The PDK used here is IHP SG13G2 with a modified .lib file: the timing, capacitance and power values were changed, while the .lef, .gds and wire RC files are unchanged. All results below are for the modified .lib, and differ from what the original PDK gives.

## src/rtl/plot_pkg.sv

```systemverilog
// plot_pkg: shared offsets, widths, FSM states and helpers for the plot line interpolator
package plot_pkg;
  localparam int CMD_W = 16;
  localparam int ERR_W = 18;
  localparam int PERIOD_W = 16;
  localparam logic [2:0] OFF_CMD = 3'd0;
  localparam logic [2:0] OFF_PERIOD = 3'd1;
  localparam logic [2:0] OFF_STATUS = 3'd2;
  localparam logic [2:0] OFF_CTRL = 3'd3;
  localparam logic [2:0] OFF_POS1 = 3'd4;
  localparam logic [2:0] OFF_POS2 = 3'd5;
  typedef enum logic [2:0] {IDLE, LOAD, SETUP, WAIT, STEP} state_t;
  // one extra bit so |-32768| is representable
  function automatic logic [CMD_W:0] abs_ext(input logic [CMD_W-1:0] v);
    logic [CMD_W:0] s;
    s = {v[CMD_W-1], v};
    return v[CMD_W-1] ? -s : s;
  endfunction
endpackage

```

## src/rtl/plot_cmd_fifo.sv

```systemverilog
// plot_cmd_fifo: command FIFO with push/pop/flush; flush wins over a same-cycle push or pop
module plot_cmd_fifo
  import plot_pkg::*;
#(
  parameter int DEPTH = 4,
  parameter int W = 2 * CMD_W
) (
  input  logic         clk,
  input  logic         rst,
  input  logic         push,
  input  logic         pop,
  input  logic         flush,
  input  logic [W-1:0] din,
  output logic [W-1:0] dout,
  output logic [4:0]   count,
  output logic         full,
  output logic         empty
);
  localparam int AW = $clog2(DEPTH);
  logic [W-1:0] mem [DEPTH];
  logic [AW-1:0] wr_ptr, rd_ptr;
  logic do_push, do_pop;
  assign full = count == 5'(DEPTH);
  assign empty = count == 5'd0;
  assign do_push = push & ~full;
  assign do_pop = pop & ~empty;
  assign dout = mem[rd_ptr];
  always_ff @(posedge clk or posedge rst) begin
    if (rst) begin
      wr_ptr <= '0;
      rd_ptr <= '0;
      count <= '0;
    end else if (flush) begin
      wr_ptr <= '0;
      rd_ptr <= '0;
      count <= '0;
    end else begin
      if (do_push) wr_ptr <= wr_ptr + 1'b1;
      if (do_pop) rd_ptr <= rd_ptr + 1'b1;
      count <= count + 5'(do_push) - 5'(do_pop);
    end
  end
  always_ff @(posedge clk) begin
    if (do_push && !flush) mem[wr_ptr] <= din;
  end
endmodule

```

## src/rtl/plot_line_interpolator.sv

```systemverilog
// plot_line_interpolator: APB3 queued (dx,dy) moves -> paced Bresenham step requests on two axes
// Optional PLOT_POS_COUNTER_EN adds signed position counters at 0x10/0x14.
module plot_line_interpolator
  import plot_pkg::*;
#(
  parameter int FIFO_DEPTH = 4,
  parameter int DIR_SETUP = 4,
  parameter int PERIOD_RST = 1000
) (
  input  logic        PCLK,
  input  logic        PRESET,
  input  logic        PSEL,
  input  logic        PENABLE,
  input  logic        PWRITE,
  input  logic [31:0] PADDR,
  input  logic [31:0] PWDATA,
  output logic [31:0] PRDATA,
  output logic        PREADY,
  output logic        PSLVERR,
  input  logic        pulse_busy,
  output logic        step_req1,
  output logic        dir1,
  output logic        step_req2,
  output logic        dir2,
  output logic        done_irq
);
  localparam logic [15:0] SETUP_LAST = 16'(DIR_SETUP > 1 ? DIR_SETUP - 1 : 0);
  state_t state, state_n;
  logic [2:0] off;
  logic wr, rd, cmd_wr, abort;
  logic [2*CMD_W-1:0] cmd;
  logic [4:0] count;
  logic full, empty;
  logic [PERIOD_W-1:0] period, timer, reload;
  logic [CMD_W:0] adx, ady, mx, mn, major, minor, remaining;
  logic signed [ERR_W-1:0] err, err_n;
  logic [15:0] setup_cnt;
  logic x_major, minor_step, in_step, last;
  logic [31:0] pos1, pos2;
  logic unused_addr;
  assign unused_addr = ^{PADDR[31:5], PADDR[1:0]};
  assign off = PADDR[4:2];
  assign wr = PSEL & PWRITE & PENABLE;
  assign rd = PSEL & ~PWRITE;
  assign cmd_wr = wr && off == OFF_CMD;
  assign abort = wr && off == OFF_CTRL && PWDATA[0];
  assign PREADY = 1'b1;
  assign PSLVERR = cmd_wr & full;
  plot_cmd_fifo #(.DEPTH(FIFO_DEPTH)) u_fifo (
    .clk(PCLK), .rst(PRESET), .push(cmd_wr), .pop(state == LOAD), .flush(abort),
    .din(PWDATA), .dout(cmd), .count(count), .full(full), .empty(empty)
  );
  assign adx = abs_ext(cmd[CMD_W-1:0]);
  assign ady = abs_ext(cmd[2*CMD_W-1:CMD_W]);
  assign mx = adx >= ady ? adx : ady;
  assign mn = adx >= ady ? ady : adx;
  // two cycles of fixed overhead (STEP plus the final WAIT) are folded into the reload
  assign reload = period > 16'd2 ? period - 16'd2 : '0;
  assign err_n = err - $signed({1'b0, minor});
  assign minor_step = err_n[ERR_W-1];
  assign in_step = state == STEP;
  assign last = remaining == 17'd1;
  assign step_req1 = in_step & (x_major | minor_step);
  assign step_req2 = in_step & (~x_major | minor_step);
  assign done_irq = in_step & last & empty & ~abort;
  always_ff @(posedge PCLK or posedge PRESET) begin
    if (PRESET) state <= IDLE;
    else state <= state_n;
  end
  always_comb begin
    state_n = state;
    case (state)
      IDLE: state_n = empty ? IDLE : LOAD;
      LOAD: state_n = mx == '0 ? IDLE : SETUP;
      SETUP: state_n = setup_cnt >= SETUP_LAST ? WAIT : SETUP;
      WAIT: state_n = (timer == '0 && !pulse_busy) ? STEP : WAIT;
      STEP: state_n = last ? IDLE : WAIT;
      default: state_n = IDLE;
    endcase
    if (abort) state_n = IDLE;
  end
  always_ff @(posedge PCLK or posedge PRESET) begin
    if (PRESET) begin
      period <= PERIOD_W'(PERIOD_RST);
      dir1 <= 1'b0;
      dir2 <= 1'b0;
      x_major <= 1'b0;
      major <= '0;
      minor <= '0;
      err <= '0;
      remaining <= '0;
      timer <= '0;
      setup_cnt <= '0;
    end else begin
      if (wr && off == OFF_PERIOD) period <= PWDATA[PERIOD_W-1:0];
      if (state == LOAD) begin
        dir1 <= ~cmd[CMD_W-1];
        dir2 <= ~cmd[2*CMD_W-1];
        x_major <= adx >= ady;
        major <= mx;
        minor <= mn;
        err <= $signed({1'b0, mx} >> 1);
        remaining <= mx;
        setup_cnt <= '0;
      end
      if (state == SETUP) begin
        setup_cnt <= setup_cnt + 16'd1;
        timer <= reload;
      end
      if (state == WAIT && timer != '0) timer <= timer - 1'b1;
      if (state == STEP) begin
        err <= minor_step ? err_n + $signed({1'b0, major}) : err_n;
        remaining <= remaining - 1'b1;
        timer <= reload;
      end
    end
  end
`ifdef PLOT_POS_COUNTER_EN
  always_ff @(posedge PCLK or posedge PRESET) begin
    if (PRESET) begin
      pos1 <= '0;
      pos2 <= '0;
    end else begin
      if (step_req1) pos1 <= dir1 ? pos1 + 32'd1 : pos1 - 32'd1;
      if (step_req2) pos2 <= dir2 ? pos2 + 32'd1 : pos2 - 32'd1;
    end
  end
`else
  assign pos1 = '0;
  assign pos2 = '0;
`endif
  always_comb begin
    PRDATA = '0;
    if (rd) begin
      case (off)
        OFF_PERIOD: PRDATA = {16'd0, period};
        OFF_STATUS: PRDATA = {23'd0, count, 1'b0, state != IDLE, full, empty};
        OFF_POS1: PRDATA = pos1;
        OFF_POS2: PRDATA = pos2;
        default: PRDATA = '0;
      endcase
    end
  end
endmodule

```

## config.mk

```make
export PLATFORM = ihp-sg13g2
export DESIGN_NAME = plot_line_interpolator
export DESIGN_NICKNAME = d
export VERILOG_FILES = /design/src/rtl/plot_pkg.sv /design/src/rtl/plot_cmd_fifo.sv /design/src/rtl/plot_line_interpolator.sv
export SDC_FILE = /design/constraint.sdc
export NUM_CORES = 1
export LEC_CHECK = 0
export BUFFER_PORTS_ARGS = -buffer_cell sg13g2_buf_1
export CORE_UTILIZATION = 55
export CTS_BUF_LIST = sg13g2_buf_2
export CTS_CLUSTER_SIZE = 8
export DETAILED_ROUTE_END_ITERATION = 6
export GPL_TIMING_DRIVEN = 0
export LIB_FILES = /design/modified/sg13g2_stdcell_typ_1p20V_25C.lib
export PLACE_DENSITY = 0.75
export SYNTH_ARGS = -nofsm -noshare
export SYNTH_HDL_FRONTEND = slang
export SYNTH_SLANG_ARGS = --single-unit
```

## constraint.sdc

```tcl
create_clock -name PCLK -period 5.6 [get_ports PCLK]
set_input_delay 1.12 -clock PCLK [delete_from_list [all_inputs] [get_ports PCLK]]
set_output_delay 1.12 -clock PCLK [all_outputs]
set_load 0.1 [all_outputs]
```

## ihp-sg13g2_excerpts/config.mk

```make
# From ihp-sg13g2/config.mk (excerpt)
# The design's config.mk overrides what is set with ?=.
export DONT_USE_CELLS += \
sg13g2_lgcp_1 \
sg13g2_sighold \
sg13g2_slgcp_1 \
sg13g2_dfrbp_2
export CORE_MARGIN ?= 17.5
export PLACE_DENSITY ?= 0.65
export MIN_ROUTING_LAYER    ?= Metal2
export MAX_ROUTING_LAYER    ?= Metal5
```

## ihp-sg13g2_excerpts/tech.lef

```lef
# From ihp-sg13g2/lef/sg13g2_tech.lef (excerpt)
LAYER Metal1
  TYPE ROUTING ;
  DIRECTION HORIZONTAL ;
  PITCH 0.42 ;
  WIDTH 0.16 ;
END Metal1
LAYER Metal2
  TYPE ROUTING ;
  DIRECTION VERTICAL ;
  PITCH 0.48 ;
  WIDTH 0.20 ;
END Metal2
LAYER Metal3
  TYPE ROUTING ;
  DIRECTION HORIZONTAL ;
  PITCH 0.42 ;
  WIDTH 0.20 ;
END Metal3
LAYER Metal4
  TYPE ROUTING ;
  DIRECTION VERTICAL ;
  PITCH 0.48 ;
  WIDTH 0.20 ;
END Metal4
LAYER Metal5
  TYPE ROUTING ;
  DIRECTION HORIZONTAL ;
  PITCH 0.42 ;
  WIDTH 0.20 ;
END Metal5
# From ihp-sg13g2/lef/sg13g2_stdcell.lef (excerpt)
SITE CoreSite
  CLASS CORE ;
  SIZE 0.48 BY 3.78 ;
END CoreSite
```

## ihp-sg13g2_excerpts/setRC.tcl

```tcl
# From ihp-sg13g2/setRC.tcl (excerpt)
# Resistance in kohm and capacitance in pF, per um of wire. Final timing uses extracted values instead.
set_layer_rc -layer Metal2 -resistance 2.53519E-03 -capacitance 1.69121E-04
set_layer_rc -layer Metal3 -resistance 1.54329E-03 -capacitance 1.82832E-04
set_layer_rc -layer Metal4 -resistance 6.31424E-04 -capacitance 1.66454E-04
set_layer_rc -layer Metal5 -resistance 6.84051E-04 -capacitance 8.57431E-05
set_wire_rc -signal -resistance 2.07259E-03 -capacitance 1.73072E-04
set_wire_rc -clock -resistance 2.48603E-03 -capacitance 1.44812E-04
```

## ihp-sg13g2_excerpts/modified/cells.lib

```liberty
/* modified .lib (not the original values) */
/* An excerpt, not the whole library; the values are the modified ones that the flow read. Cells:
   for some kinds of gate, the type with the most instances after synthesis (run 1). It also covers
   part of the worst setup path after synthesis (run 1). Some of that path's arcs have their delay
   table, with only the index points near the path's slews and loads. Where several tables fit an
   arc's edges, the slowest sets its delay; tables that set no delay on this path are left out. The
   other tables are samples, cut to their first index points. Everything else is left out. */
/* /design/modified/sg13g2_stdcell_typ_1p20V_25C.lib (modified) */
library (sg13g2_stdcell_typ_1p20V_25C) {
  delay_model : table_lookup;
  capacitive_load_unit (1,pf);
  leakage_power_unit : "1pW";
  time_unit : "1ns";
  voltage_unit : "1V";
  nom_voltage : 1.2;
  power_lut_template (POWER_7x7ds1) {
    variable_1 : input_transition_time;
    variable_2 : total_output_net_capacitance;
  }
  lu_table_template (TIMING_DELAY_7x7ds1) {
    variable_1 : input_net_transition;
    variable_2 : total_output_net_capacitance;
  }
  power_lut_template (passive_POWER_7x1ds1) {
    variable_1 : input_transition_time;
  }
  cell (sg13g2_a21oi_1) {
    area : 9.072;
    cell_leakage_power : 65.2519;
    pin (Y) {
      direction : "output";
      function : "!((A1*A2)+B1)";
      max_capacitance : 0.3;
      timing () {
        related_pin : "A2";
        timing_sense : negative_unate;
        timing_type : combinational;
        cell_rise (TIMING_DELAY_7x7ds1) {
          index_1 ("0.0186, 0.0966");
          index_2 ("0.0648, 0.108");
          values ( \
            "0.583908, 0.925905", \
            "0.629496, 0.972026" \
          );
        }
      }
    }
    pin (A1) {
      direction : "input";
      capacitance : 0.00271253;
    }
    pin (A2) {
      direction : "input";
      capacitance : 0.00274454;
    }
    pin (B1) {
      direction : "input";
      capacitance : 0.00259046;
    }
  }
  cell (sg13g2_and2_1) {
    area : 9.072;
    cell_leakage_power : 140.362;
    pin (X) {
      direction : "output";
      function : "(A*B)";
      max_capacitance : 0.3;
      timing () {
        related_pin : "A";
        timing_sense : positive_unate;
        timing_type : combinational;
        cell_rise (TIMING_DELAY_7x7ds1) {
          index_1 ("0.0186, 0.0966, 0.174");
          index_2 ("0.001, 0.0234, 0.039");
          values ( \
            "0.0762421, 0.155344, 0.205603", \
            "0.11326, 0.193482, 0.243653", \
            "0.137553, 0.218724, 0.269155" \
          );
        }
      }
    }
    pin (A) {
      direction : "input";
      capacitance : 0.0029748;
    }
    pin (B) {
      direction : "input";
      capacitance : 0.00296726;
    }
  }
  cell (sg13g2_buf_1) {
    area : 7.2576;
    cell_leakage_power : 89.3568;
    pin (X) {
      direction : "output";
      function : "A";
      max_capacitance : 0.3;
      internal_power () {
        related_pin : "A";
        rise_power (POWER_7x7ds1) {
          index_1 ("0.0186, 0.0966, 0.174");
          index_2 ("0.001, 0.0234, 0.039");
          values ( \
            "0.00725731, 0.00777801, 0.00776464", \
            "0.00691267, 0.00733947, 0.00743701", \
            "0.00696092, 0.00727401, 0.00728496" \
          );
        }
      }
    }
    pin (A) {
      direction : "input";
      capacitance : 0.00196915;
    }
  }
  cell (sg13g2_buf_8) {
    area : 23.5872;
    pin (X) {
      direction : "output";
      function : "A";
      max_capacitance : 2.4;
      timing () {
        related_pin : "A";
        timing_sense : positive_unate;
        timing_type : combinational;
        cell_fall (TIMING_DELAY_7x7ds1) {
          index_1 ("0.0186, 0.0966, 0.174");
          index_2 ("0.001, 0.1872");
          values ( \
            "0.112213, 0.22888", \
            "0.178352, 0.297173", \
            "0.222388, 0.34506" \
          );
        }
      }
    }
    pin (A) {
      direction : "input";
      capacitance : 0.00745223;
    }
  }
  cell (sg13g2_dfrbpq_1) {
    area : 48.9888;
    cell_leakage_power : 490.095;
    pin (Q) {
      direction : "output";
      function : "IQ";
      max_capacitance : 0.3;
      timing () {
        related_pin : "CLK";
        timing_sense : non_unate;
        timing_type : rising_edge;
        cell_rise (TIMING_DELAY_7x7ds1) {
          index_1 ("0.0186, 0.0966");
          index_2 ("0.001, 0.0234, 0.039");
          values ( \
            "0.243847, 0.345627, 0.4132", \
            "0.302457, 0.405135, 0.472889" \
          );
        }
      }
    }
    pin (CLK) {
      direction : "input";
      capacitance : 0.00282507;
      internal_power () {
        rise_power (passive_POWER_7x1ds1) {
          index_1 ("0.0186, 0.0966, 0.174");
          values ( \
            "0.0175644, 0.0169502, 0.0169922" \
          );
        }
      }
    }
    pin (D) {
      direction : "input";
      capacitance : 0.00144801;
    }
    pin (RESET_B) {
      direction : "input";
      capacitance : 0.00518839;
    }
    ff (IQ,IQN) {
      clear : "RESET_B'";
      clocked_on : "CLK";
      next_state : "D";
    }
  }
  cell (sg13g2_inv_1) {
    area : 5.4432;
    cell_leakage_power : 71.8236;
    pin (Y) {
      direction : "output";
      function : "!(A)";
      max_capacitance : 0.3;
      timing () {
        related_pin : "A";
        timing_sense : negative_unate;
        timing_type : combinational;
        cell_rise (TIMING_DELAY_7x7ds1) {
          index_1 ("0.0186, 0.0966, 0.174");
          index_2 ("0.001, 0.0234, 0.039");
          values ( \
            "0.0283793, 0.117158, 0.176829", \
            "0.0549701, 0.175783, 0.237832", \
            "0.0682538, 0.222221, 0.291507" \
          );
        }
      }
    }
    pin (A) {
      direction : "input";
      capacitance : 0.00289612;
    }
  }
  cell (sg13g2_mux2_1) {
    area : 18.144;
    cell_leakage_power : 248.802;
    pin (X) {
      direction : "output";
      function : "(!S*A0)+(S*A1)";
      max_capacitance : 0.3;
      timing () {
        related_pin : "A0";
        timing_sense : positive_unate;
        timing_type : combinational;
        cell_rise (TIMING_DELAY_7x7ds1) {
          index_1 ("0.0186, 0.0966, 0.174");
          index_2 ("0.001, 0.0234");
          values ( \
            "0.119754, 0.2268", \
            "0.173586, 0.281136", \
            "0.210218, 0.319122" \
          );
        }
      }
      internal_power () {
        related_pin : "S";
        rise_power (POWER_7x7ds1) {
          index_1 ("0.0186, 0.0966, 0.174");
          index_2 ("0.001, 0.0234, 0.039");
          values ( \
            "0.0121629, 0.0126729, 0.0127097", \
            "0.0120405, 0.0125246, 0.0126029", \
            "0.0119987, 0.0123879, 0.0124705" \
          );
        }
      }
    }
    pin (A0) {
      direction : "input";
      capacitance : 0.00291958;
    }
    pin (A1) {
      direction : "input";
      capacitance : 0.00302884;
    }
    pin (S) {
      direction : "input";
      capacitance : 0.00530283;
    }
  }
  cell (sg13g2_nand2_1) {
    area : 7.2576;
    cell_leakage_power : 61.7467;
    pin (Y) {
      direction : "output";
      function : "!(A*B)";
      max_capacitance : 0.3;
    }
    pin (A) {
      direction : "input";
      capacitance : 0.00294365;
    }
    pin (B) {
      direction : "input";
      capacitance : 0.00303768;
    }
  }
  cell (sg13g2_nand2b_1) {
    area : 9.072;
    pin (Y) {
      direction : "output";
      function : "!(!A_N*B)";
      max_capacitance : 0.3;
      timing () {
        related_pin : "A_N";
        timing_sense : positive_unate;
        timing_type : combinational;
        cell_fall (TIMING_DELAY_7x7ds1) {
          index_1 ("0.174, 0.3294");
          index_2 ("0.001, 0.0234");
          values ( \
            "0.212454, 0.391767", \
            "0.263904, 0.445241" \
          );
        }
      }
    }
    pin (A_N) {
      direction : "input";
      capacitance : 0.00228702;
    }
    pin (B) {
      direction : "input";
      capacitance : 0.00308588;
    }
  }
  cell (sg13g2_nor2_1) {
    area : 7.2576;
    cell_leakage_power : 71.3142;
    pin (Y) {
      direction : "output";
      function : "!(A+B)";
      max_capacitance : 0.3;
    }
    pin (A) {
      direction : "input";
      capacitance : 0.00291905;
    }
    pin (B) {
      direction : "input";
      capacitance : 0.0028023;
    }
  }
  cell (sg13g2_nor3_2) {
    area : 16.3296;
    pin (Y) {
      direction : "output";
      function : "!(A+B+C)";
      max_capacitance : 0.6;
      timing () {
        related_pin : "A";
        timing_sense : negative_unate;
        timing_type : combinational;
        cell_fall (TIMING_DELAY_7x7ds1) {
          index_1 ("0.0966, 0.174, 0.3294");
          index_2 ("0.001, 0.0468");
          values ( \
            "0.0758621, 0.171884", \
            "0.0996364, 0.220991", \
            "0.132383, 0.295924" \
          );
        }
      }
    }
    pin (A) {
      direction : "input";
      capacitance : 0.0055293;
    }
    pin (B) {
      direction : "input";
      capacitance : 0.00552173;
    }
    pin (C) {
      direction : "input";
      capacitance : 0.00534898;
    }
  }
  cell (sg13g2_o21ai_1) {
    area : 9.072;
    cell_leakage_power : 87.3816;
    pin (Y) {
      direction : "output";
      function : "!((A1+A2)*B1)";
      max_capacitance : 0.3;
      timing () {
        related_pin : "A1";
        timing_sense : negative_unate;
        timing_type : combinational;
        cell_fall (TIMING_DELAY_7x7ds1) {
          index_1 ("0.0186, 0.0966, 0.174");
          index_2 ("0.001, 0.0234");
          values ( \
            "0.0639529, 0.19511", \
            "0.101033, 0.243646", \
            "0.124043, 0.284691" \
          );
        }
      }
    }
    pin (A1) {
      direction : "input";
      capacitance : 0.00350641;
    }
    pin (A2) {
      direction : "input";
      capacitance : 0.00347422;
    }
    pin (B1) {
      direction : "input";
      capacitance : 0.00333802;
    }
  }
  cell (sg13g2_or2_1) {
    area : 9.072;
    cell_leakage_power : 78.1286;
    pin (X) {
      direction : "output";
      function : "(A+B)";
      max_capacitance : 0.3;
    }
    pin (A) {
      direction : "input";
      capacitance : 0.00234531;
    }
    pin (B) {
      direction : "input";
      capacitance : 0.00218226;
    }
  }
  cell (sg13g2_or2_2) {
    area : 10.8864;
    pin (X) {
      direction : "output";
      function : "(A+B)";
      max_capacitance : 0.6;
      timing () {
        related_pin : "A";
        timing_sense : positive_unate;
        timing_type : combinational;
        cell_fall (TIMING_DELAY_7x7ds1) {
          index_1 ("0.0186, 0.0966, 0.174");
          index_2 ("0.001, 0.0468");
          values ( \
            "0.15674, 0.258723", \
            "0.196593, 0.299255", \
            "0.227384, 0.331449" \
          );
        }
      }
    }
    pin (A) {
      direction : "input";
      capacitance : 0.00233329;
    }
    pin (B) {
      direction : "input";
      capacitance : 0.00216945;
    }
  }
  cell (sg13g2_tiehi) {
    area : 7.2576;
    cell_leakage_power : 47.0335;
    pin (L_HI) {
      direction : "output";
      function : "1";
    }
  }
  cell (sg13g2_xnor2_1) {
    area : 14.5152;
    cell_leakage_power : 109.07;
    pin (Y) {
      direction : "output";
      function : "!(A^B)";
      max_capacitance : 0.3;
    }
    pin (A) {
      direction : "input";
      capacitance : 0.00601532;
    }
    pin (B) {
      direction : "input";
      capacitance : 0.00544449;
    }
  }
  cell (sg13g2_xor2_1) {
    area : 14.5152;
    pin (X) {
      direction : "output";
      function : "(A^B)";
      max_capacitance : 0.3;
      timing () {
        related_pin : "B";
        timing_sense : positive_unate;
        timing_type : combinational;
        when : "!A";
        cell_fall (TIMING_DELAY_7x7ds1) {
          index_1 ("0.0966, 0.174");
          index_2 ("0.001, 0.0234, 0.039");
          values ( \
            "0.187337, 0.291472, 0.350743", \
            "0.222833, 0.329588, 0.389569" \
          );
        }
      }
    }
    pin (A) {
      direction : "input";
      capacitance : 0.00614744;
    }
    pin (B) {
      direction : "input";
      capacitance : 0.0054951;
    }
  }
}
```

Results with the modified .lib:
# The excerpt's cells in the synthesized netlist (run 1)
[synth_cell_usage] cell="dfrbpq_1" n=258 total_area_um2=12639.1
[synth_cell_usage] cell="buf_1" n=183 total_area_um2=1328.1
[synth_cell_usage] cell="mux2_1" n=167 total_area_um2=3030.0
[synth_cell_usage] cell="o21ai_1" n=131 total_area_um2=1188.4
[synth_cell_usage] cell="nor2_1" n=129 total_area_um2=936.2
[synth_cell_usage] cell="nand2_1" n=99 total_area_um2=718.5
[synth_cell_usage] cell="a21oi_1" n=77 total_area_um2=698.5
[synth_cell_usage] cell="xnor2_1" n=74 total_area_um2=1074.1
[synth_cell_usage] cell="inv_1" n=72 total_area_um2=391.9
[synth_cell_usage] cell="nand2b_1" n=45 total_area_um2=408.2
[synth_cell_usage] cell="and2_1" n=30 total_area_um2=272.2
[synth_cell_usage] cell="xor2_1" n=27 total_area_um2=391.9
[synth_cell_usage] cell="or2_1" n=26 total_area_um2=235.9
[synth_cell_usage] cell="buf_8" n=10 total_area_um2=235.9
[synth_cell_usage] cell="nor3_2" n=3 total_area_um2=49.0
[synth_cell_usage] cell="or2_2" n=1 total_area_um2=10.9
[synth_cell_usage] cell="tiehi" n=1 total_area_um2=7.3
[synth_cell_usage] cell="other types (24)" n=382 total_area_um2=5191.9
[synth_cell_usage] cell="total" n=1715 total_area_um2=28808.1

# Slew, load and delay along the worst setup path after synthesis (run 1)
# Ideal clock, no wire load.
[synth_path_start] path_kind="reg-to-output" launch_clk_at_ns=0.0000
[synth_path_arcs] cell="dfrbpq_1" pins="CLK->Q" edge_in_out="rise->rise" input_slew_ns=0.0000 fanout=1 load_cap_pF=0.0076 cell_delay_ns=0.2597 t_out_ns=0.2597
[synth_path_arcs] cell="buf_8" pins="A->X" edge_in_out="rise->rise" input_slew_ns=0.0661 fanout=5 load_cap_pF=0.0182 cell_delay_ns=0.1526 t_out_ns=0.4123
[synth_path_arcs] cell="nor2b_2" pins="B_N->Y" edge_in_out="rise->rise" input_slew_ns=0.0443 fanout=4 load_cap_pF=0.0109 cell_delay_ns=0.1612 t_out_ns=0.5735
[synth_path_arcs] cell="a221oi_1" pins="B2->Y" edge_in_out="rise->fall" input_slew_ns=0.0928 fanout=1 load_cap_pF=0.0073 cell_delay_ns=0.1470 t_out_ns=0.7205
[synth_path_arcs] cell="buf_8" pins="A->X" edge_in_out="fall->fall" input_slew_ns=0.1276 fanout=9 load_cap_pF=0.0255 cell_delay_ns=0.2119 t_out_ns=0.9324
[synth_path_arcs] cell="or2_2" pins="A->X" edge_in_out="fall->fall" input_slew_ns=0.0518 fanout=1 load_cap_pF=0.0073 cell_delay_ns=0.1879 t_out_ns=1.1202
[synth_path_arcs] cell="buf_8" pins="A->X" edge_in_out="fall->fall" input_slew_ns=0.0518 fanout=6 load_cap_pF=0.0157 cell_delay_ns=0.1497 t_out_ns=1.2699
[synth_path_arcs] cell="a221oi_1" pins="A1->Y" edge_in_out="fall->rise" input_slew_ns=0.0404 fanout=1 load_cap_pF=0.0076 cell_delay_ns=0.2380 t_out_ns=1.5079
[synth_path_arcs] cell="buf_8" pins="A->X" edge_in_out="rise->rise" input_slew_ns=0.2295 fanout=7 load_cap_pF=0.0222 cell_delay_ns=0.2489 t_out_ns=1.7568
[synth_path_arcs] cell="o21ai_1" pins="A1->Y" edge_in_out="rise->fall" input_slew_ns=0.0614 fanout=1 load_cap_pF=0.0073 cell_delay_ns=0.1231 t_out_ns=1.8799
[synth_path_arcs] cell="buf_8" pins="A->X" edge_in_out="fall->fall" input_slew_ns=0.0909 fanout=7 load_cap_pF=0.0250 cell_delay_ns=0.1888 t_out_ns=2.0687
[synth_path_arcs] cell="a221oi_1" pins="A1->Y" edge_in_out="fall->rise" input_slew_ns=0.0486 fanout=2 load_cap_pF=0.0079 cell_delay_ns=0.2467 t_out_ns=2.3154
[synth_path_arcs] cell="nor3_2" pins="A->Y" edge_in_out="rise->fall" input_slew_ns=0.2317 fanout=5 load_cap_pF=0.0156 cell_delay_ns=0.1554 t_out_ns=2.4709
[synth_path_arcs] cell="o21ai_1" pins="B1->Y" edge_in_out="fall->rise" input_slew_ns=0.1051 fanout=1 load_cap_pF=0.0032 cell_delay_ns=0.0842 t_out_ns=2.5551
[synth_path_arcs] cell="nand4_1" pins="B->Y" edge_in_out="rise->fall" input_slew_ns=0.1054 fanout=2 load_cap_pF=0.0045 cell_delay_ns=0.2373 t_out_ns=2.7924
[synth_path_arcs] cell="nand2b_1" pins="A_N->Y" edge_in_out="fall->fall" input_slew_ns=0.1817 fanout=2 load_cap_pF=0.0108 cell_delay_ns=0.2938 t_out_ns=3.0862
[synth_path_arcs] cell="xor2_1" pins="B->X" edge_in_out="fall->fall" input_slew_ns=0.1474 fanout=1 load_cap_pF=0.0031 cell_delay_ns=0.2205 t_out_ns=3.3066
[synth_path_arcs] cell="buf_4" pins="A->X" edge_in_out="fall->fall" input_slew_ns=0.1031 fanout=10 load_cap_pF=0.0317 cell_delay_ns=0.2199 t_out_ns=3.5266
[synth_path_arcs] cell="buf_4" pins="A->X" edge_in_out="fall->fall" input_slew_ns=0.0732 fanout=10 load_cap_pF=0.0283 cell_delay_ns=0.1918 t_out_ns=3.7183
[synth_path_arcs] cell="a21oi_1" pins="A2->Y" edge_in_out="fall->rise" input_slew_ns=0.0672 fanout=1 load_cap_pF=0.1000 cell_delay_ns=0.8913 t_out_ns=4.6096
[synth_path_end] arrival_time_ns=4.6096 required_ns=4.4800 slack_ns=-0.1296

Results with the modified .lib:
==> run_results.csv, run 1 <==
group,metric,value,unit
floorplan,placementRows,60,
sta,period_minus_slack,6.29,ns
placement,place.gp.congestion,0.493,
route,drt_first_pass_iters,5,
route,drt_iter0_drc,894,
finish,nFillCells,2579,
floorplan,initial_core_util,55.6,%
route,routedWlPerCell,27.5,um
floorplan,core,51800,um2
power,finalPower,0.0109,W
global_route,grt_overflow_total,0,
worst_setup_path,reg2reg_setup_slack,-0.50,ns
sta,rsz0062_at_grt,"yes",
clock_network,cts_buffers,85,
clock_network,clock-sinks,258,
floorplan,taps,0,
floorplan,die_h,264,um
clock_network,root_buffer,"buf_2",
floorplan,dieWidth,264,um
global_route,grt_max_degree,17,
finish,area.sequential,12600,um2
placement,placed_area,30600,um2
logic_synthesis,synth_seq_cells,258,
sta,hold_viol,0,
worst_setup_path,critPathCaptureType,"output pin",
sta,setup_viol_count_final,7,
logic_synthesis,yosysTopAreaCell,"dfrbpq_1",
sta,max_freq,0.159,GHz
sta,setup_ws,-0.691,ns
finish,final_area,32500,um2
logic_synthesis,yosysMostFrequentCell,"dfrbpq_1",
run,maxCapViolations,0,
logic_synthesis,ys.flop_type,"dfrbpq_1",
route,ant_nets,0,
sta,fin_hold_ws,0.503,ns
logic_synthesis,synth_top_area_share,43.9,%
finish,area_growth,13.0,%
route,wirelength,59100,um
logic_synthesis,netlist_area,28800,um2
placement,post-place-ws,-3.32,ns
worst_hold_path,hp-class,"flop to flop",
global_route,track_usage,11.0,%
logic_synthesis,synth_cell_types,41,
global_route,grt_pass1_wl,90300,um
global_route,grt_pass1_vias,13100,
logic_synthesis,synth_commonest_cells,"dfrbpq_1, buf_1, mux2_1",
clock_network,cts_hold_buf,0,
route,metal2Wirelength,31900,um
placement,port_buffers,28,
finish,fin_nets,2180,
logic_synthesis,avgSynthCellArea,16.8,um2
clock_network,cts_htree_levels,4,
route,drc,0,
sta,finClkSkew,0.0803,ns
route,dr_wl_metal3,24500,um
clock_network,clk_pin_slew,0.10,ns
sta,period_share,112,%
logic_synthesis,synth_warnings,1,
route,routed_via_density,6.16,
placement,dp_hpwl,44900,um
global_route,antenna_found_initial,1,
route,via_count,13200,
finish,drive_above_1_share,9.69,%
logic_synthesis,yosysSeqAreaShare,43.9,%
logic_synthesis,syn_inst,1715,
worst_setup_path,worst-setup-path-type,"flop to output pin",
clock_network,cts_tree,"built",
sta,max_slew_margin,68.8,%
clock_network,clk_latency,0.97,ns
route,route.metal4.wl,2630,um
sta,slew_viol_final,0,
outcome,failed_checks,"fanout limit, setup timing",
worst_setup_path,cp_max_fo,5,
logic_synthesis,ys_top_cells_by_area,"dfrbpq_1, mux2_1, buf_1",
power,p_leak,1150,nW
sta,drv_fanout,1,
clock_network,clk_path_buf_depth,3,
finish,multi_input_area,13600,um2
sta,worst_pin_slew,0.783,ns
power,power_density,334,nW/um2
worst_setup_path,cp_data_arrival_time,5.17,ns
floorplan,io_pins,109,
floorplan,die_area,69600,um2
worst_setup_path,critPathLaunchType,"flop",
outcome,status,"finished, violations left",
power,max-vdd-ir-drop,4670,uV
worst_setup_path,required,4.48,ns
finish,num_antenna_cells,0,
[sequential cells by signal, indices dropped and copies added (netlist names), 5 cells and up]
name and flops:
u_fifo.mem 128, major 16, timer 16, err 18
remaining 17, minor 16, setup_cnt 16, period 16
u_fifo.count 5
[logic make-up (layout without fill, tap and decap cells)]
family          Yosys count  in the layout  share of synthesized area (%)
buf+inv                 317            605                           9.25
compound gates          290            290                           10.3
other cells               2            145                         0.0504
simple gates            548            548                           16.7
flops                   258            258                           43.9
xor+xnor                101            101                           5.09
mux                     199            199                           14.8
[power breakdown]
part | total, W | internal, W | switching (W)
registers | 0.00498 | 0.00485 | 0.000122
clock network | 0.000932 | 0.000444 | 0.000487
logic | 0.00496 | 0.00276 | 0.00220
total | 0.0109 | 0.00806 | 0.00281
[worst max-delay path, cell delays in order (launching register included)]
cell      delay (ns)
dfrbpq_2        0.34
nor2b_2         0.18
a221oi_1        0.19
buf_4           0.24
or2_2           0.19
a221oi_1        0.26
buf_8           0.25
o21ai_1         0.12
buf_8           0.20
a221oi_1        0.30
nor3_2          0.16
o21ai_1         0.10
nand4_1         0.31
nand2b_2        0.35
xor2_1          0.22
buf_8           0.22
buf_16          0.16
a21oi_2         0.13
buf_8           0.28
[path summary, 6_finish.rpt]
check / depth (start not counted) / endpoint / from
worst min register to register: 1 / setup_cnt[1] / setup_cnt[1]
min in group asynchronous: 3 / timer[9] / PRESET
worst max register to register: 30 / err[2] / minor[0]
worst min-delay path: 1 / setup_cnt[1] / setup_cnt[1]
max in group asynchronous: 6 / remaining[16] / PRESET
worst max-delay path: 18 / step_req2 / minor[0]
[metrics by stage]
| stage | cells | setup TNS [ns] | util (%) |
|---|---|---|---|
| after global placement | 1886 | -89.35 | 58.0 |
| after detailed placement | 1966 | -171.11 | 59.1 |
| after CTS | 2114 | -1.93 | 62.2 |
| after global routing | 2146 | -7.74 | 62.8 |
| final | 2146 | -3.52 | 62.8 |
| after floorplan | 1858 | -0.259 | - |
[per-layer routing]
| layer | share of wire, % | global-route usage (%) | vias up |
|---|---|---|---|
| Metal3 | 41 | 16.7 | 421 |
| Metal4 | 4.5 | 0.477 | 10 |
| Metal2 | 54 | 27.8 | 6063 |
| Metal1 | - | - | 6716 |
| Metal5 | 0.10 | 0 | - |
[what timing repair did]
action	4_1_cts	5_1_grt
setup endpoints to repair	69	31
gates resized for setup	68	23
setup buffers	31	70
pin swaps	15	24
[placed cells by master, fill, tap and decap left out, drive strengths merged]
cell,Yosys,layout
a22oi,25,25
xnor2,74,74
mux2,167,167
nand3,56,56
dfrbpq,258,258
a221oi,37,37
o21ai,131,131
tielo,1,16
nor4,16,16
and2,30,30
a21oi,79,79
or2,27,27
buf,245,507
mux4,32,32
a21o,18,18
nand2b,46,46
nor2b,38,38
nand3b,8,8
or3,12,12
xor2,27,27
nand4,13,13
nand2,104,104
and3,9,9
or4,6,6
nor3,51,51
nor2,131,131
tiehi,1,129
and4,1,1
inv,72,98
[layout make-up]
type | count | area share (%)
tie | 145 | 3.23
clock inverter | 26 | 0.463
clock buffer | 97 | 2.70
sequential | 258 | 38.9
inverter | 72 | 1.20
multi-input combinational | 1138 | 41.6
buffer | 239 | 7.09
timing repair buffer | 171 | 4.81
Power figures use the tool's default switching activity.
==> inputs of run 2 (changes only) <==
- PLACE_DENSITY: 0.75 -> 0.78
- clock period: 5.6 -> 5.4 ns (I/O delays scaled with it)
Results with the modified .lib:
==> run 2 against run 1 <==
  * The flow still finishes with violations (fanout limit, setup timing)
  * Combinational power grew 16%
  * Clock power rose by 2.8%
  * Critical path depth unchanged
  * Sequential share of layout area is 0.82 points lower
  * Non-clock buffer count up 61
  * Total power rose by 9.2%
  * Via count is 4.1% higher
  * Sequential power is 4% higher
  * Core utilization up 1.4 points
  * Die area stayed put
  * Cell count rose by 2.6%
  * Setup slack lost 0.19 ns
  * Largest power group is now combinational cells
==> run_results.csv, run 2 (synthesis gave the netlist of run 1 again) <==
group,metric,value,unit
sta,period_share,116,%
finish,drive_above_1_share,10.4,%
clock_network,clk_path_buf_depth,3,
sta,max_freq,0.159,GHz
power,max-vdd-ir-drop,17000,uV
clock_network,cts_tree,"built",
clock_network,root_buffer,"buf_2",
finish,nFillCells,2523,
sta,fin_tns_setup,-4.46,ns
sta,setup_viol_count_final,7,
sta,hold_viol,0,
finish,fin_cells,2202,
floorplan,dieWidth,264,um
floorplan,placementRows,60,
clock_network,cts_buffers,85,
placement,place_inst,1967,
floorplan,initial_core_util,55.6,%
outcome,failed_checks,"fanout limit, setup timing",
floorplan,taps,0,
placement,place.gp.congestion,0.490,
worst_setup_path,worst_path_max_delay_cell,"dfrbpq_2",
clock_network,clk_pin_slew,0.09,ns
worst_setup_path,critical_path.max_stage_delay,0.33,ns
finish,most-common-layout-cells,"buf_1, dfrbpq_1, mux2_1",
worst_setup_path,cp_data_arrival_time,5.20,ns
clock_network,clk_latency,0.99,ns
clock_network,cts_hold_buf,0,
run,maxCapViolations,0,
route,routedWlPerCell,27.2,um
route,routed_via_density,6.24,
global_route,track_usage,11.1,%
worst_setup_path,critPathCaptureType,"output pin",
route,via_count,13700,
clock_network,cts_htree_levels,4,
finish,largest_register_ff_count,128,
worst_setup_path,worst-setup-path-type,"flop to output pin",
route,drt_first_pass_iters,7,
worst_setup_path,cp_max_fo,5,
placement,dp_hpwl,44800,um
power,power_density,357,nW/um2
sta,slew_viol_final,0,
finish,area_growth,15.4,%
route,drc,0,
worst_setup_path,required,4.32,ns
finish,fin_nets,2241,
clock_network,clock-sinks,258,
placement,port_buffers,28,
sta,setup_ws,-0.881,ns
route,drt_iter0_drc,818,
sta,rsz0062_at_grt,"yes",
finish,largestRegisters,"u_fifo.mem (128), err (18), remaining (17)",
power,p_leak,1120,nW
floorplan,die_area,69600,um2
sta,period_minus_slack,6.28,ns
route,ant_nets,0,
worst_setup_path,crit_family,"buffers and inverters",
worst_setup_path,critPathLaunchType,"flop",
finish,final_area,33300,um2
finish,regMostFlops,"u_fifo.mem",
worst_hold_path,hp-class,"flop to flop",
sta,fin_hold_ws,0.488,ns
floorplan,io_pins,109,
sta,finClkSkew,0.0665,ns
global_route,grt_pass1_vias,13400,
sta,drv_fanout,1,
worst_setup_path,crit_buf_inv,6,
worst_setup_path,path_cells,"nor2b_2 -> a221oi_1 -> buf_4 -> buf_1 -> or3_1 -> a221oi_1 -> o21ai_1 -> buf_8 -> a221oi_1 -> nor3_2 -> o21ai_1 -> nand4_1 -> nand2b_1 -> xor2_1 -> buf_8 -> buf_16 -> a21oi_2 -> buf_8",
sta,worst_pin_slew,0.806,ns
global_route,grt_pass1_wl,91900,um
finish,final_common_cell,"buf_1",
global_route,antenna_found_initial,1,
route,wirelength,59800,um
global_route,grt_overflow_total,0,
sta,max_slew_margin,67.9,%
finish,num_antenna_cells,0,
floorplan,die_h,264,um
outcome,status,"finished, violations left",
global_route,grt_max_degree,17,
floorplan,core,51800,um2
placement,placed_area,30600,um2
==> run 2: through the flow <==
step | setup slack, ns | utilization [%] | total power [W]
2_1_floorplan | -0.290 | - | 0.00889
3_3_place_gp | -0.882 | 58.0 | 0.00957
3_5_place_dp | -3.48 | 59.1 | 0.00982
4_1_cts | -1.19 | 63.3 | 0.0113
5_1_grt | -1.30 | 64.2 | 0.0123
6_report | -0.881 | 64.2 | 0.0119
==> run 2: worst paths after layout <==
| check | start | endpoint | slack [ns] | depth (start not counted) |
|---|---|---|---|---|
| setup / recovery | minor[0] | step_req1 | -0.88 | 18 |
| hold / removal | setup_cnt[1] | setup_cnt[1] | 0.49 | 1 |
| setup reg to reg | minor[0] | err[2] | -0.61 | 30 |
| hold reg to reg | setup_cnt[1] | setup_cnt[1] | 0.49 | 1 |
| max in group asynchronous | PRESET | remaining[4] | 2.76 | 6 |
| min in group asynchronous | PRESET | timer[7] | 0.89 | 3 |
==> run 2: metal layers <==
metal   track usage, %  vias up  wire length (um)
Metal5               0        -                26
Metal1               -     6835                 -
Metal4           0.514        4              3240
Metal2            29.3     6327             32400
Metal3            16.1      582             24200
==> run 2: final cells by class <==
class	count	area [um2]	area share, %
Multi-Input combinational cell	1138	13600	41.0
Sequential cell	258	12700	38.0
Timing Repair Buffer	244	2320	6.99
Buffer	227	2220	6.67
Tie cell	145	1050	3.16
Clock buffer	97	880	2.65
Inverter	72	394	1.18
Clock inverter	21	116	0.349
==> run 2: power breakdown <==
group | internal (W) | switching, W | total, W
sequential | 0.00504 | 0.000137 | 0.00518
combinational | 0.00334 | 0.00239 | 0.00573
clock | 0.000456 | 0.000501 | 0.000958
total | 0.00884 | 0.00303 | 0.0119
==> run 2: what timing repair did <==
| item | 4_1_cts | 5_1_grt |
|---|---|---|
| resized for setup | 84 | 50 |
| setup buffers | 111 | 63 |
| hold endpoints to repair | 0 | 0 |
| pin swaps | 30 | 32 |
| setup endpoints to repair | 69 | 66 |
